===== src/rtl/tile_switch_router_if.sv =====
// Host-side and tile-side bus bundle for tile_switch_router.
// The master side is the environment (host plus tiles); the slave side is the router.
interface tile_switch_router_if #(
    parameter int NUM_TILES = 4
);
    logic [7:0]             in_data;
    logic                   in_valid;
    logic                   in_ready;
    logic [8*NUM_TILES-1:0] tile_switch_in;
    logic [8*NUM_TILES-1:0] tile_switch_out;
    logic [7:0]             out_data;
    logic                   out_valid;
    logic                   out_ready;
    logic                   busy;
    logic                   err;

    modport master (
        output in_data,
        output in_valid,
        input  in_ready,
        input  tile_switch_in,
        output tile_switch_out,
        input  out_data,
        input  out_valid,
        output out_ready,
        input  busy,
        input  err
    );

    modport slave (
        input  in_data,
        input  in_valid,
        output in_ready,
        output tile_switch_in,
        input  tile_switch_out,
        output out_data,
        output out_valid,
        input  out_ready,
        output busy,
        output err
    );
endinterface


===== src/rtl/tile_switch_router.sv =====
// tile_switch_router: decodes a host byte stream into per-tile write frames
// (address + payload) and read frames (address only). Each tile sees a
// level-held byte from its own holding register; reads sample the tile's
// output after a fixed settle delay and return it on a valid/ready port.

// Protocol properties of the router's external behaviour.
module tile_switch_router_chk (
    input logic       clk,
    input logic       rst,
    input logic       in_ready,
    input logic       busy,
    input logic       err,
    input logic       out_valid,
    input logic       out_ready,
    input logic [7:0] out_data
);
    // A presented result stays put until the host accepts it.
    a_resp_hold: assert property (@(posedge clk) disable iff (rst)
        (out_valid && !out_ready) |=> (out_valid && $stable(out_data)))
        else $error("result dropped or changed before acceptance");

    // No new host byte is taken while a result is outstanding.
    a_no_accept_during_resp: assert property (@(posedge clk) disable iff (rst)
        out_valid |-> !in_ready)
        else $error("in_ready high while result pending");

    // When idle the router is always willing to take an address byte.
    a_idle_ready: assert property (@(posedge clk) disable iff (rst)
        !busy |-> in_ready)
        else $error("idle but not ready");

    // The error flag is sticky until reset.
    a_err_sticky: assert property (@(posedge clk) disable iff (rst)
        err |=> err)
        else $error("err cleared without reset");
endmodule

module tile_switch_router #(
    parameter int NUM_TILES     = 4,
    parameter int SETTLE_CYCLES = 2
) (
    input logic                 clk,
    input logic                 rst,
    tile_switch_router_if.slave bus
);
    localparam int         CNT_W       = (SETTLE_CYCLES < 2) ? 1 : $clog2(SETTLE_CYCLES + 1);
    localparam logic [4:0] NUM_TILES_L = 5'(NUM_TILES);

    typedef enum logic [1:0] {
        S_IDLE    = 2'd0,
        S_PAYLOAD = 2'd1,
        S_WAIT    = 2'd2,
        S_RESP    = 2'd3
    } state_t;

    // A tile index is only meaningful below NUM_TILES.
    function automatic logic idx_out_of_range(input logic [3:0] idx);
        return ({1'b0, idx} >= NUM_TILES_L);
    endfunction

    state_t           state_r;
    logic             bcast_r;
    logic [3:0]       idx_r;
    logic [CNT_W-1:0] cnt_r;
    logic [7:0]       hold_r [NUM_TILES];
    logic [7:0]       tile_out_s [NUM_TILES];
    logic [7:0]       out_data_r;
    logic             out_valid_r;
    logic             in_ready_r;
    logic             busy_r;
    logic             err_r;

    logic             in_fire_s;
    logic             idx_bad_s;
    logic             wr_fire_s;
    logic             rd_sample_s;
    logic [7:0]       rd_sel_s;

    // Flatten/unflatten the per-tile byte lanes.
    for (genvar g = 0; g < NUM_TILES; g++) begin : g_lane
        assign bus.tile_switch_in[g*8 +: 8] = hold_r[g];
        assign tile_out_s[g]                = bus.tile_switch_out[g*8 +: 8];
    end

    // Decode handshake and frame-completion events from the current state.
    always_comb begin
        in_fire_s = bus.in_valid && in_ready_r;
        idx_bad_s = idx_out_of_range(idx_r);
        if (state_r == S_PAYLOAD) begin
            wr_fire_s = in_fire_s;
        end else begin
            wr_fire_s = 1'b0;
        end
        if (state_r == S_WAIT) begin
            rd_sample_s = (cnt_r == CNT_W'(1));
        end else begin
            rd_sample_s = 1'b0;
        end
    end

    // Select the addressed tile's output byte (zero when no lane matches).
    always_comb begin
        rd_sel_s = 8'h00;
        for (int i = 0; i < NUM_TILES; i++) begin
            rd_sel_s = rd_sel_s | ({8{4'(i) == idx_r}} & tile_out_s[i]);
        end
    end

    // Per-tile holding registers: cleared by reset, written only by a completed write frame.
    always_ff @(posedge clk) begin
        if (rst) begin
            for (int i = 0; i < NUM_TILES; i++) begin
                hold_r[i] <= 8'h00;
            end
        end else if (wr_fire_s) begin
            for (int i = 0; i < NUM_TILES; i++) begin
                if (bcast_r || (4'(i) == idx_r)) begin
                    hold_r[i] <= bus.in_data;
                end else begin
                    hold_r[i] <= hold_r[i];
                end
            end
        end
    end

    // Frame FSM with registered handshake, status and read-result outputs.
    always_ff @(posedge clk) begin
        if (rst) begin
            state_r     <= S_IDLE;
            bcast_r     <= 1'b0;
            idx_r       <= 4'h0;
            cnt_r       <= '0;
            out_data_r  <= 8'h00;
            out_valid_r <= 1'b0;
            in_ready_r  <= 1'b1;
            busy_r      <= 1'b0;
            err_r       <= 1'b0;
        end else begin
            case (state_r)
                S_IDLE: begin
                    if (in_fire_s) begin
                        idx_r   <= bus.in_data[3:0];
                        bcast_r <= bus.in_data[7];
                        busy_r  <= 1'b1;
                        if (bus.in_data[6]) begin
                            // Read: broadcast bit has no meaning here.
                            state_r    <= S_WAIT;
                            cnt_r      <= CNT_W'(SETTLE_CYCLES);
                            in_ready_r <= 1'b0;
                        end else begin
                            state_r    <= S_PAYLOAD;
                            in_ready_r <= 1'b1;
                        end
                    end
                end
                S_PAYLOAD: begin
                    if (wr_fire_s) begin
                        state_r    <= S_IDLE;
                        busy_r     <= 1'b0;
                        in_ready_r <= 1'b1;
                        if (!bcast_r && idx_bad_s) begin
                            err_r <= 1'b1;
                        end
                    end
                end
                S_WAIT: begin
                    if (rd_sample_s) begin
                        state_r     <= S_RESP;
                        out_valid_r <= 1'b1;
                        if (idx_bad_s) begin
                            out_data_r <= 8'hFF;
                            err_r      <= 1'b1;
                        end else begin
                            out_data_r <= rd_sel_s;
                        end
                    end else begin
                        cnt_r <= cnt_r - CNT_W'(1);
                    end
                end
                S_RESP: begin
                    if (out_valid_r && bus.out_ready) begin
                        state_r     <= S_IDLE;
                        out_valid_r <= 1'b0;
                        busy_r      <= 1'b0;
                        in_ready_r  <= 1'b1;
                    end
                end
                default: begin
                    state_r     <= S_IDLE;
                    out_valid_r <= 1'b0;
                    busy_r      <= 1'b0;
                    in_ready_r  <= 1'b1;
                end
            endcase
        end
    end

    assign bus.in_ready  = in_ready_r;
    assign bus.out_data  = out_data_r;
    assign bus.out_valid = out_valid_r;
    assign bus.busy      = busy_r;
    assign bus.err       = err_r;

    tile_switch_router_chk u_chk (
        .clk       (clk),
        .rst       (rst),
        .in_ready  (in_ready_r),
        .busy      (busy_r),
        .err       (err_r),
        .out_valid (out_valid_r),
        .out_ready (bus.out_ready),
        .out_data  (out_data_r)
    );
endmodule


===== src/flat_wrapper.sv =====
// flat-port wrapper written by rule: the top's interface ports become plain ports
module tile_switch_router_flat 
#(
    parameter int NUM_TILES     = 4,
    parameter int SETTLE_CYCLES = 2
)
  (clk, rst, bus_in_data, bus_in_valid, bus_in_ready, bus_tile_switch_in, bus_tile_switch_out, bus_out_data, bus_out_valid, bus_out_ready, bus_busy, bus_err);
  tile_switch_router_if #(.NUM_TILES(NUM_TILES)) bus_i ();
  input logic clk;
  input logic rst;
  input wire logic [$bits(bus_i.in_data)-1:0] bus_in_data;
  input wire logic [$bits(bus_i.in_valid)-1:0] bus_in_valid;
  output wire logic [$bits(bus_i.in_ready)-1:0] bus_in_ready;
  output wire logic [$bits(bus_i.tile_switch_in)-1:0] bus_tile_switch_in;
  input wire logic [$bits(bus_i.tile_switch_out)-1:0] bus_tile_switch_out;
  output wire logic [$bits(bus_i.out_data)-1:0] bus_out_data;
  output wire logic [$bits(bus_i.out_valid)-1:0] bus_out_valid;
  input wire logic [$bits(bus_i.out_ready)-1:0] bus_out_ready;
  output wire logic [$bits(bus_i.busy)-1:0] bus_busy;
  output wire logic [$bits(bus_i.err)-1:0] bus_err;
  assign bus_i.in_data = bus_in_data;
  assign bus_i.in_valid = bus_in_valid;
  assign bus_in_ready = bus_i.in_ready;
  assign bus_tile_switch_in = bus_i.tile_switch_in;
  assign bus_i.tile_switch_out = bus_tile_switch_out;
  assign bus_out_data = bus_i.out_data;
  assign bus_out_valid = bus_i.out_valid;
  assign bus_i.out_ready = bus_out_ready;
  assign bus_busy = bus_i.busy;
  assign bus_err = bus_i.err;
  tile_switch_router #(.NUM_TILES(NUM_TILES), .SETTLE_CYCLES(SETTLE_CYCLES)) u_core (.clk(clk), .rst(rst), .bus(bus_i));
endmodule

===== config.mk =====
export PLATFORM = asap7
export DESIGN_NAME = tile_switch_router_flat
export DESIGN_NICKNAME = d
export VERILOG_FILES = /design/src/rtl/tile_switch_router_if.sv /design/src/rtl/tile_switch_router.sv /design/src/flat_wrapper.sv
export SDC_FILE = /design/constraint.sdc
export NUM_CORES = 1
export LEC_CHECK = 0
export BUFFER_PORTS_ARGS = -buffer_cell BUFx2_ASAP7_75t_R
export CELL_PAD_IN_SITES_DETAIL_PLACEMENT = 1
export CELL_PAD_IN_SITES_GLOBAL_PLACEMENT = 2
export CORE_MARGIN = 1.2
export CORE_UTILIZATION = 33
export CORNER = TC
export CTS_BUF_LIST = BUFx16f_ASAP7_75t_R
export CTS_CLUSTER_DIAMETER = 40
export CTS_CLUSTER_SIZE = 30
export DETAILED_ROUTE_END_ITERATION = 16
export PLACE_DENSITY_LB_ADDON = 0.05
export SYNTH_ARGS = -nofsm -noshare
export SYNTH_HDL_FRONTEND = slang
export SYNTH_SLANG_ARGS = --single-unit

===== constraint.sdc =====
# times in ps, capacitances in fF
create_clock -name clk -period 310 [get_ports clk]
set_clock_uncertainty 15 [all_clocks]
set_input_delay 46.5 -clock clk [delete_from_list [all_inputs] [get_ports clk]]
set_output_delay 46.5 -clock clk [all_outputs]
set_load 10 [all_outputs]

## After elaboration in Yosys (flattened, before gate mapping)

Memories as Yosys holds them, arrays and structs flattened.
Cells that the tools add are included.

| storage, ports and cells | value |
|---|---|
| register bits after elaboration | 21 |
| latch bits | 0 |
| RAM bits | 32 |
| bits in read-only memories | 0 |
| input port bits | 44 |
| output and inout bits | 44 |
| word-level logic and storage cells | 134 |
| memories | 1 |

| cells by class | value |
|---|---|
| $add $sub $neg | 1 |
| multipliers | 0 |
| div/mod/pow operators | 0 |
| magnitude comparators | 1 |
| equality and inequality tests | 15 |
| shifts and indexed selects | 0 |
| muxes and demuxes | 71 |
| bitwise gates (word level) | 15 |
| reduce and logical (&&, ||, !) cells | 21 |

Memories:

| name | words | width | rd ports | clocked after memory_dff | write ports | line | text |
|---|---|---|---|---|---|---|---|
| u_core.hold_r | 4 | 8 | 4 | 0 | 4 | tile_switch_router.sv:65 | `logic [7:0] hold_r [NUM_TILES];` |

Operator list:

| operator | number |
|---|---|
| $mux W8 | 9 |
| $mux W1 | 48 |
| $and A8 B8 Y8 | 4 |
| $or A8 B8 Y8 | 3 |
| $mux W2 | 8 |
| $reduce_and A4 Y1 | 3 |
| $ne A2 B1 Y1 const B | 5 |
| $eq A2 B4 Y1 const A | 2 |
| $or A1 B1 Y1 | 8 |
| $pmux W2 S4 | 1 |
| $ne A2 B2 Y1 const B | 3 |
| $pmux W1 S3 | 2 |
| $reduce_bool A2 Y1 | 3 |
| $reduce_and A5 Y1 | 1 |
| $eq A1 B4 Y1 const A | 1 |
| $eq A2 B1 Y1 const B | 2 |
| $eq A2 B2 Y1 const B | 2 |
| $ge A4 B3 Y1 const B | 1 |
| $logic_not A4 Y1 | 1 |
| $logic_or A1 B1 Y1 | 4 |
| $pmux W1 S2 | 2 |
| $pmux W2 S2 | 1 |
| $reduce_and A2 Y1 | 2 |
| $logic_and A1 B1 Y1 | 3 |
| 5 further kinds | 5 |

## Depth between registers and ports, before layout

Gate-level depths: netlist of run 1.

| depth | value |
|---|---|
| word-level depth | 8 |
| gate-level depth with buffers | 6 |
| gate-level depth less buffers | 4 |

## Worst setup path before layout of run 1

Ideal clock, no wire load.

| timing | value |
|---|---|
| path kind | reg2reg |
| start | reg u_core.in_ready_r, in the netlist u_core.bus.in_ready |
| end | reg u_core.cnt_r[1] |
| setup time | 20.6 ps |
| arrival | 215.7 ps |
| data required time | 274.4 ps |
| setup slack | 58.7 ps |
| stages on the path, launching flop included | 5 |
| path buffers | 0 |
| clock period less this slack | 251.3 ps |
| cell sequence | DFFHQNx1 INVx1 AO31x2 AO21x1 AND4x1 |

| between the ends | value |
|---|---|
| word-level cells in the longest chain between the ends | 3 |

Ends and longest elaborated chain:

| what | line | text |
|---|---|---|
| from (decl) | tile_switch_router.sv:69 | `logic in_ready_r;` |
| from (signal assigned) | tile_switch_router.sv:135 | `in_ready_r <= 1'b1;` |
| from (signal assigned) | tile_switch_router.sv:149 | `in_ready_r <= 1'b0;` |
| from (signal assigned) | tile_switch_router.sv:152 | `in_ready_r <= 1'b1;` |
| $logic_and A1 B1 Y1 | tile_switch_router.sv:87 | `in_fire_s = bus.in_valid && in_ready_r;` |
| $ne A2 B1 Y1 (no line) | -- |  |
| $reduce_and A4 Y1 (no line) | -- |  |
| to (signal assigned) | tile_switch_router.sv:148 | `cnt_r <= CNT_W'(SETTLE_CYCLES);` |
| to (signal assigned) | tile_switch_router.sv:177 | `cnt_r <= cnt_r - CNT_W'(1);` |
| to (decl) | tile_switch_router.sv:64 | `logic [CNT_W-1:0] cnt_r;` |

Every way passes these cells.
A chain may end at the register's enable or synchronous reset.

==> results of run 1 <==
-- layout make-up --
class,instances,area (sq um)
Sequential cell,53,15.5
Clock buffer,6,1.92
Multi-Input combinational cell,157,17.2
Tap cell,76,2.22
Clock inverter,2,0.131
Timing Repair Buffer,97,7.22
Fill cell,733,61.6
Inverter,62,2.78
-- synth_stat cells (all sizes together), types with 3 or more instances --
library cell / count
INV: 62
DFFHQN: 53
AO21: 27
OA211: 26
NAND2: 20
AO32: 17
BUF: 17
AND4: 14
AND2: 11
AOI211: 8
AO22: 5
OAI21: 4
OR3: 4
AND3: 3
AOI21: 3
OR2: 3
OR4: 3
-- logic make-up after synthesis --
| kind of cell | count (synthesis) | share of synthesized area [%] |
|---|---|---|
| buffers and inverters | 79 | 12.4 |
| AOI/OAI and AO/OA | 96 | 30.3 |
| DFF | 53 | 41.4 |
| and+or+nand+nor | 61 | 15.9 |
-- stage by stage --
step,cell area (sq um),cells
6_report,47.0,453
5_1_grt,47.0,453
4_1_cts,47.0,453
3_5_place_dp,44.9,445
3_3_place_gp,44.9,445
2_1_floorplan,37.3,289
-- flip-flops by register name, indices dropped and copies added, names as in the netlist --
name,count
u_core.hold_r,32
u_core.bus.out_data,8
u_core.idx_r,4
u_core.cnt_r,2
u_core.state_r,2
u_core.bcast_r,1
u_core.bus.busy,1
u_core.bus.err,1
u_core.bus.in_ready,1
u_core.bus.out_valid,1
-- power groups by stage --
stage	logic, uW	clock network (uW)	registers (uW)
floorplan	107	0	234
global placement	127	0	239
detailed placement	128	0	239
CTS	128	217	233
global route	133	223	234
finish	127	215	233
-- path summary, 6_finish.rpt --
kind	start	end	slack (ps)
max	u_core.idx_r[3]	u_core.hold_r[0][3]	39
min	rst	u_core.bus.err	6
max reg2reg	u_core.idx_r[3]	u_core.hold_r[0][3]	39
min reg2reg	u_core.bus.err	u_core.bus.err	39
-- critical path, delay by kind of cell (launching register included) --
family,cells,cell delay (ps)
and+or+nand+nor,3,140
DFF,1,83
AOI/OAI and AO/OA,1,18
-- layer usage --
metal / GRT usage (%) / share of wire, % / routed length (um) / up-vias
M1: - / - / - / 1183
M2: 16.0 / 41 / 385 / 1550
M3: 12.7 / 45 / 424 / 144
M4: 2.23 / 7.8 / 74 / 66
M5: 2.86 / 6.3 / 59 / 0
M6: 0 / 0 / 0 / 0
M7: 0 / 0 / 0 / -
==> results.sh, run 1 <==
export IMPL_ant_nets=0
export IMPL_fin_util_pct=43.3
export IMPL_min_path_cells=2
export IMPL_cts_tree="built"
export IMPL_std_cell_rows=38
export IMPL_p_int_uw=409
export IMPL_numCtsBuffers=5
export IMPL_pwr_share_clk_pct=37.4
export IMPL_final_cell_mix="87 x BUFx2, 61 x INVx1, 53 x DFFHQNx1, 26 x OA211x2"
export IMPL_clk_latency_ps=42
export IMPL_synth_seq_area_share_pct=41.4
export IMPL_grt_max_degree=25
export IMPL_power_switching_uw=166
export IMPL_fmax_mhz=3690
export IMPL_cp_required_ps=325
export IMPL_post_cts_resized=0
export IMPL_fin_hold_ws_ps=6.26
export IMPL_comb_power_share_pct=22.0
export IMPL_track_usage_pct=6.88
export IMPL_vias_per_cell=6.50
export IMPL_drive_gt1_share_pct=44.8
export IMPL_wl_um=944
export IMPL_drc=0
export IMPL_timing_setup_tns_ps=0
export IMPL_dp_hpwl_um=727
export IMPL_port_buffers=87
export IMPL_syn_instance_count=289
export IMPL_dominantRegCellSynth="DFFHQNx1"
export IMPL_clock_path_buffers=2
export IMPL_critPathMaxStageDelay_ps=83
export IMPL_end_kind="flop"
export IMPL_diodes=0
export IMPL_globalplace_congestion=0.528
export IMPL_worst_path_max_fanout=9
export IMPL_ir_worst_vdd_mv=4.94
export IMPL_die_y_um=13.0
export IMPL_final_common_cell="BUFx2"
export IMPL_yosys_register_bits=53
export IMPL_worstPathCellList="AND4x2 -> OR3x1 -> AND4x1 -> AO21x2"
export IMPL_grt_pass1_vias=3018
export IMPL_yosysTopAreaCell="DFFHQNx1"
export IMPL_core_sq_um=109
export IMPL_min_path_type="in -> reg"
export IMPL_yosysUniqueCellTypes=33
export IMPL_die_w_um=13.0
export IMPL_period_needed_ps=271
export IMPL_crit_arrival_ps=286
export IMPL_setup_ws_ps=39.3
export IMPL_status="finished, final reports clean"
export IMPL_cts_setup_buffers=0
export IMPL_worst_setup_path_start_kind="flop"
export IMPL_wl_per_cell_um=2.08
export IMPL_hold_viol=0
export IMPL_slew_headroom_pct=70.9
export IMPL_synthTopCellsByArea="DFFHQNx1 41%, OA211x2 8.1%, INVx1 7.1%, AO32x1 5.3%, AO21x1 4.2%"
export IMPL_period_share_pct=87.3
export IMPL_power_leakage_uw=0.0435
export IMPL_vias=2943
export IMPL_cts_sinks=53
export IMPL_dpl_worst_slack_ps=40.3
export IMPL_mappedNetlistArea_sq_um=37.3
export IMPL_seqPwrFrac_pct=40.6
export IMPL_initial_utilization_pct=34.4
export IMPL_die_area_sq_um=170
export IMPL_cts_clk_slew_worst_paths_ps=14
export IMPL_root_buffer="BUFx16f"
export IMPL_ys_warn_count=1
export IMPL_power_per_cell_area_nw_per_um2=12200
export IMPL_netlist_area_leader_share_pct=41.4
export IMPL_grt_pass1_wl_um=1480
export IMPL_overflow=0
export IMPL_drv_slew=0
export IMPL_syn_area_per_cell_sq_um=0.129
export IMPL_setup_viol=0
export IMPL_drv_cap=0
export IMPL_ctsHoldBuffers=0
export IMPL_ios=88
export IMPL_final_nets=420
export IMPL_rsz0062_at_grt="false"
export IMPL_htreeDepth=2
export IMPL_async_reset_ff_share_pct=0
export IMPL_slowest_stage="DFFHQNx1"
export IMPL_setup_worst_path_class="reg -> reg"
export IMPL_p_sw_share_pct=28.9
export IMPL_fin_total_pwr_uw=575
export IMPL_worstRegToRegCells=4
export IMPL_areaGrowthSynthToFinish_pct=25.8
export IMPL_firstDrtPassIters=4
export IMPL_worst_slew_pin_slew_ps=93.1
export IMPL_drt_initial_drc_count=82
export IMPL_synth_nets=333
No activity file was read; power rests on OpenSTA's default activity.
==> inputs of run 2 (changes only) <==
--- a/config.mk
+++ b/config.mk
@@ -12,7 +12,7 @@
 export CORE_UTILIZATION = 33
 export CORNER = TC
 export CTS_BUF_LIST = BUFx16f_ASAP7_75t_R
-export CTS_CLUSTER_DIAMETER = 40
+export CTS_CLUSTER_DIAMETER = 25
 export CTS_CLUSTER_SIZE = 30
 export DETAILED_ROUTE_END_ITERATION = 16
 export PLACE_DENSITY_LB_ADDON = 0.05
==> constraint.sdc (replaced) <==
# times in ps, capacitances in fF
create_clock -name clk -period 310 [get_ports clk]
set_clock_uncertainty 15 [all_clocks]
set_input_delay 15.5 -clock clk [delete_from_list [all_inputs] [get_ports clk]]
set_output_delay 15.5 -clock clk [all_outputs]
set_load 10 [all_outputs]
==> run 2 against run 1 <==
  * Die area did not move
  * Count of clock-buffer cells in the layout shrank 1
  * Register-to-register slack hardly changed
  * Sequential power is essentially flat
  * Sequential share of layout area shrank 0.13 points
  * Clock power is 11% lower
  * Critical path type unchanged
  * Largest power group unchanged
==> results.sh, run 2 (synthesized netlist as in run 1, its figures left out) <==
export IMPL_drc=0
export IMPL_globalplace_congestion=0.531
export IMPL_reg2reg_from="u_core.idx_r[2]"
export IMPL_whs_endpoint="u_core.bus.err"
export IMPL_die_w_um=13.0
export IMPL_pwr_share_clk_pct=34.5
export IMPL_vias=2987
export IMPL_vias_per_cell=6.51
export IMPL_wl_per_cell_um=2.05
export IMPL_fin_total_pwr_uw=552
export IMPL_period_needed_ps=271
export IMPL_wl_m2_um=406
export IMPL_wl_m3_um=417
export IMPL_power_per_cell_area_nw_per_um2=11700
export IMPL_worst_setup_path_start_kind="flop"
export IMPL_worst_path_max_fanout=9
export IMPL_worstRegToRegCells=4
export IMPL_drv_slew=0
export IMPL_power_leakage_uw=0.0435
export IMPL_final_cells=459
export IMPL_root_buffer="BUFx16f"
export IMPL_clock_path_buffers=2
export IMPL_regMostFlops="u_core.hold_r"
export IMPL_dp_hpwl_um=721
export IMPL_core_sq_um=109
export IMPL_grt_pass1_vias=2915
export IMPL_slew_headroom_pct=70.2
export IMPL_p_sw_share_pct=29.6
export IMPL_dp_cells=443
export IMPL_firstDrtPassIters=4
export IMPL_post_cts_resized=0
export IMPL_overflow=0
export IMPL_wl_um=940
export IMPL_seqPwrFrac_pct=42.1
export IMPL_final_common_cell="BUFx2"
export IMPL_diodes=0
export IMPL_comb_power_share_pct=23.3
export IMPL_rsz0062_at_grt="false"
export IMPL_clk_latency_ps=41
export IMPL_cts_tree="built"
export IMPL_power_switching_uw=164
export IMPL_status="finished, final reports clean"
export IMPL_numCtsBuffers=5
export IMPL_hold_viol=0
export IMPL_final_nets=426
export IMPL_cts_sinks=53
export IMPL_drv_cap=0
export IMPL_worst_slew_pin_slew_ps=95.3
export IMPL_ir_worst_vdd_mv=4.50
export IMPL_std_cell_rows=38
export IMPL_htreeDepth=2
export IMPL_timing_setup_tns_ps=0
export IMPL_reg2reg_to="u_core.hold_r[0][1]"
export IMPL_min_path_type="in -> reg"
export IMPL_end_kind="flop"
export IMPL_die_y_um=13.0
export IMPL_track_usage_pct=6.84
export IMPL_grt_pass1_wl_um=1470
export IMPL_port_buffers=87
export IMPL_setup_viol=0
export IMPL_final_cell_mix="95 x BUFx2, 62 x INVx1, 53 x DFFHQNx1, 26 x OA211x2"
export IMPL_initial_utilization_pct=34.4
export IMPL_drive_gt1_share_pct=45.4
export IMPL_min_from="rst"
export IMPL_period_share_pct=87.3
export IMPL_fmax_mhz=3690
export IMPL_largest_reg_flops=32
export IMPL_r2r_setup_slack_ps=39
export IMPL_die_area_sq_um=170
export IMPL_grt_max_degree=25
export IMPL_cp_startpoint="u_core.idx_r[2]"
export IMPL_drt_initial_drc_count=70
export IMPL_areaGrowthSynthToFinish_pct=26.3
export IMPL_ios=88
export IMPL_crit_arrival_ps=284
export IMPL_cp_required_ps=324
export IMPL_route_m4_wl_um=61
export IMPL_p_int_uw=389
export IMPL_setup_worst_path_class="reg -> reg"
export IMPL_ant_nets=0
export IMPL_min_path_cells=3
export IMPL_cts_clk_slew_worst_paths_ps=12
run 2: changes by cell type in the layout (fill, tap and decap cells not counted), sizes merged:
cell and delta:
BUF +5, INV +1
run 2: power groups by stage:
stage | clock network (uW) | logic, uW | registers (uW)
floorplan | 0 | 107 | 234
global placement | 0 | 128 | 238
detailed placement | 0 | 128 | 238
CTS | 194 | 130 | 233
global route | 200 | 135 | 233
finish | 191 | 129 | 233
run 2: cell type report:
cell class / count / area [sq um]
fill: 738 / 61.4
multi-input combinational: 157 / 17.2
sequential: 53 / 15.5
timing repair buffer: 103 / 7.68
inverter: 62 / 2.78
tap: 76 / 2.22
clock buffer: 5 / 1.60
clock inverter: 3 / 0.175
run 2: what timing repair did:
item                                   in CTS  in global routing
hold buffers                                8                  0
setup buffers                               0                  0
endpoints found under the hold margin      16                  0
run 2: worst max-delay path: stages, from the launching register on:
cell	delay [ps]
DFFHQNx1	80
AND4x2	38
OR3x1	57
NAND2x2	38
AO21x2	29
run 2: per-layer routing:
metal | track usage, % | up-vias
M1 | - | 1195
M2 | 16.3 | 1587
M3 | 12.4 | 133
M4 | 2.09 | 64
M5 | 2.76 | 4
M6 | 0 | 4
M7 | 0 | -
run 2: worst max-delay path by stage:
stage / slack, ps / cells after the start / end
after floorplan: 59 / 4 / u_core.cnt_r[1]
after global placement: 38 / 4 / u_core.hold_r[0][7]
after detailed placement: 37 / 5 / u_core.hold_r[0][2]
after CTS: 40 / 5 / u_core.hold_r[0][6]
after global routing: 31 / 5 / u_core.hold_r[0][7]
final: 39 / 4 / u_core.hold_r[0][1]
run 2: metrics by stage:
stage / util (%) / setup WS, ps / hold WS [ps] / cell area [sq um]
2_1_floorplan: - / 58.7 / 10.9 / 37.3
3_3_place_gp: 41.3 / 37.7 / 35.5 / 44.8
3_5_place_dp: 41.3 / 36.9 / 35.7 / 44.8
4_1_cts: 43.4 / 40.0 / 1.92 / 47.2
5_1_grt: 43.4 / 30.5 / 1.97 / 47.2
6_report: 43.4 / 39.3 / 2.09 / 47.2
==> inputs of run 3 (changes only) <==
--- a/config.mk
+++ b/config.mk
@@ -15,6 +15,7 @@
 export CTS_CLUSTER_DIAMETER = 25
 export CTS_CLUSTER_SIZE = 30
 export DETAILED_ROUTE_END_ITERATION = 16
+export HOLD_SLACK_MARGIN = 5.0
 export PLACE_DENSITY_LB_ADDON = 0.05
 export SYNTH_ARGS = -nofsm -noshare
 export SYNTH_HDL_FRONTEND = slang
==> run 3 against run 2 <==
  * Register-to-register slack is essentially flat
  * Final area rose by 0.15%
  * Clock power about the same
  * Sequential share of layout area down 0.051 points
  * Via count is 0.23% lower
  * First-iteration DRC count down 1.4%
  * Global-route usage hardly changed
  * Sequential cell count is the same
  * Sequential power about the same
  * Critical endpoint unchanged
  * Largest cell class unchanged
  * Largest power group unchanged
==> results.sh, run 3 (synthesized netlist as in run 1, its figures left out) <==
export IMPL_overflow=0
export IMPL_htreeDepth=2
export IMPL_timing_setup_tns_ps=0
export IMPL_route_m4_wl_um=61
export IMPL_drv_slew=0
export IMPL_grt_pass1_vias=2921
export IMPL_clk_latency_ps=41
export IMPL_hold_viol=0
export IMPL_ir_worst_vdd_mv=4.52
export IMPL_wl_per_cell_um=2.04
export IMPL_die_area_sq_um=170
export IMPL_port_buffers=87
export IMPL_cts_tree="built"
export IMPL_post_cts_resized=0
export IMPL_track_usage_pct=6.85
export IMPL_cts_sinks=53
export IMPL_core_sq_um=109
export IMPL_drt_initial_drc_count=69
export IMPL_ios=88
export IMPL_worstPathCellList="AND4x2 -> OR3x1 -> NAND2x2 -> AO21x2"
export IMPL_path_buf_inv=0
export IMPL_wl_m2_um=404
export IMPL_rsz0062_at_grt="false"
export IMPL_worst_setup_path_start_kind="flop"
export IMPL_period_share_pct=87.1
export IMPL_final_cell_mix="96 x BUFx2, 62 x INVx1, 53 x DFFHQNx1, 26 x OA211x2"
export IMPL_grt_max_degree=25
export IMPL_critPathMaxStageDelay_ps=80
export IMPL_power_per_cell_area_nw_per_um2=11700
export IMPL_drc=0
export IMPL_setup_worst_path_class="reg -> reg"
export IMPL_std_cell_rows=38
export IMPL_wl_um=939
export IMPL_areaGrowthSynthToFinish_pct=26.5
export IMPL_largest_reg_flops=32
export IMPL_drv_cap=0
export IMPL_cp_top_family="simple AND/OR/NAND/NOR gates"
export IMPL_firstDrtPassIters=4
export IMPL_root_buffer="BUFx16f"
export IMPL_vias=2980
export IMPL_cts_clk_slew_worst_paths_ps=13
export IMPL_drive_gt1_share_pct=45.6
export IMPL_status="finished, final reports clean"
export IMPL_end_kind="flop"
export IMPL_grt_pass1_wl_um=1470
export IMPL_diodes=0
export IMPL_die_y_um=13.0
export IMPL_regMostFlops="u_core.hold_r"
export IMPL_fin_hold_ws_ps=7.93
export IMPL_slew_headroom_pct=70.1
export IMPL_dp_hpwl_um=721
export IMPL_fmax_mhz=3700
export IMPL_ctsHoldBuffers=9
export IMPL_final_nets=427
export IMPL_clock_path_buffers=2
export IMPL_slowest_stage="DFFHQNx1"
export IMPL_min_path_type="in -> reg"
export IMPL_final_common_cell="BUFx2"
export IMPL_ant_nets=0
export IMPL_worst_slew_pin_slew_ps=95.8
export IMPL_cp_required_ps=324
export IMPL_die_w_um=13.0
export IMPL_setup_viol=0
export IMPL_vias_per_cell=6.48
export IMPL_numCtsBuffers=5
export IMPL_period_needed_ps=270
export IMPL_wl_m3_um=417
export IMPL_power_leakage_uw=0.0435
export IMPL_worst_path_max_fanout=9
export IMPL_maxUsedRoutingLayer="M5"
export IMPL_cts_setup_buffers=0
export IMPL_globalplace_congestion=0.531
export IMPL_initial_utilization_pct=34.4
export IMPL_crit_arrival_ps=284
run 3: cell count changes in the layout (fill, tap and decap cells not counted), sizes merged:
| cell | change |
|---|---|
| BUF | +1 |
run 3: layer usage:
layer | GRT usage [%] | vias up
M7 | 0 | -
M6 | 0 | 0
M5 | 2.76 | 0
M4 | 2.09 | 62
M3 | 12.5 | 141
M2 | 16.3 | 1580
M1 | - | 1197
run 3: worst register-to-register path, stage by stage, from the launching register on:
cell,delay (ps)
DFFHQNx1,80
AND4x2,39
OR3x1,57
NAND2x2,39
AO21x2,29
run 3: final cells by class:
class / instances / area (sq um)
clock buffer: 5 / 1.60
clock inverter: 3 / 0.175
fill: 737 / 61.4
inverter: 62 / 2.78
multi-input combinational: 157 / 17.2
sequential: 53 / 15.5
tap: 76 / 2.22
timing repair buffer: 104 / 7.76
run 3: final timing paths:
path | startpoint | to | slack, ps | cells past startpoint
worst max-delay path | u_core.idx_r[2] | u_core.hold_r[0][1] | 40 | 4
worst min-delay path | bus_in_data[5] | u_core.hold_r[1][5] | 8 | 3
worst max register to register | u_core.idx_r[2] | u_core.hold_r[0][1] | 40 | 4
worst min register to register | u_core.bus.err | u_core.bus.err | 38 | 1
run 3: per-stage QoR:
step | instance area (sq um) | total power (uW) | instances | setup slack, ps | util, %
floorplan | 37.3 | 341 | 289 | 58.7 | -
global placement | 44.8 | 366 | 443 | 37.7 | 41.3
detailed placement | 44.8 | 366 | 443 | 36.9 | 41.3
CTS | 47.2 | 557 | 460 | 40.0 | 43.5
global route | 47.2 | 568 | 460 | 30.5 | 43.5
finish | 47.2 | 552 | 460 | 39.9 | 43.5
run 3: power breakdown:
| group | leakage, uW | switching (uW) | internal, uW |
|---|---|---|---|
| Sequential | 0.0117 | 10.2 | 222 |
| Combinational | 0.0291 | 77.0 | 51.9 |
| Clock | 0.00271 | 76.4 | 114 |
| Total | 0.0435 | 164 | 389 |
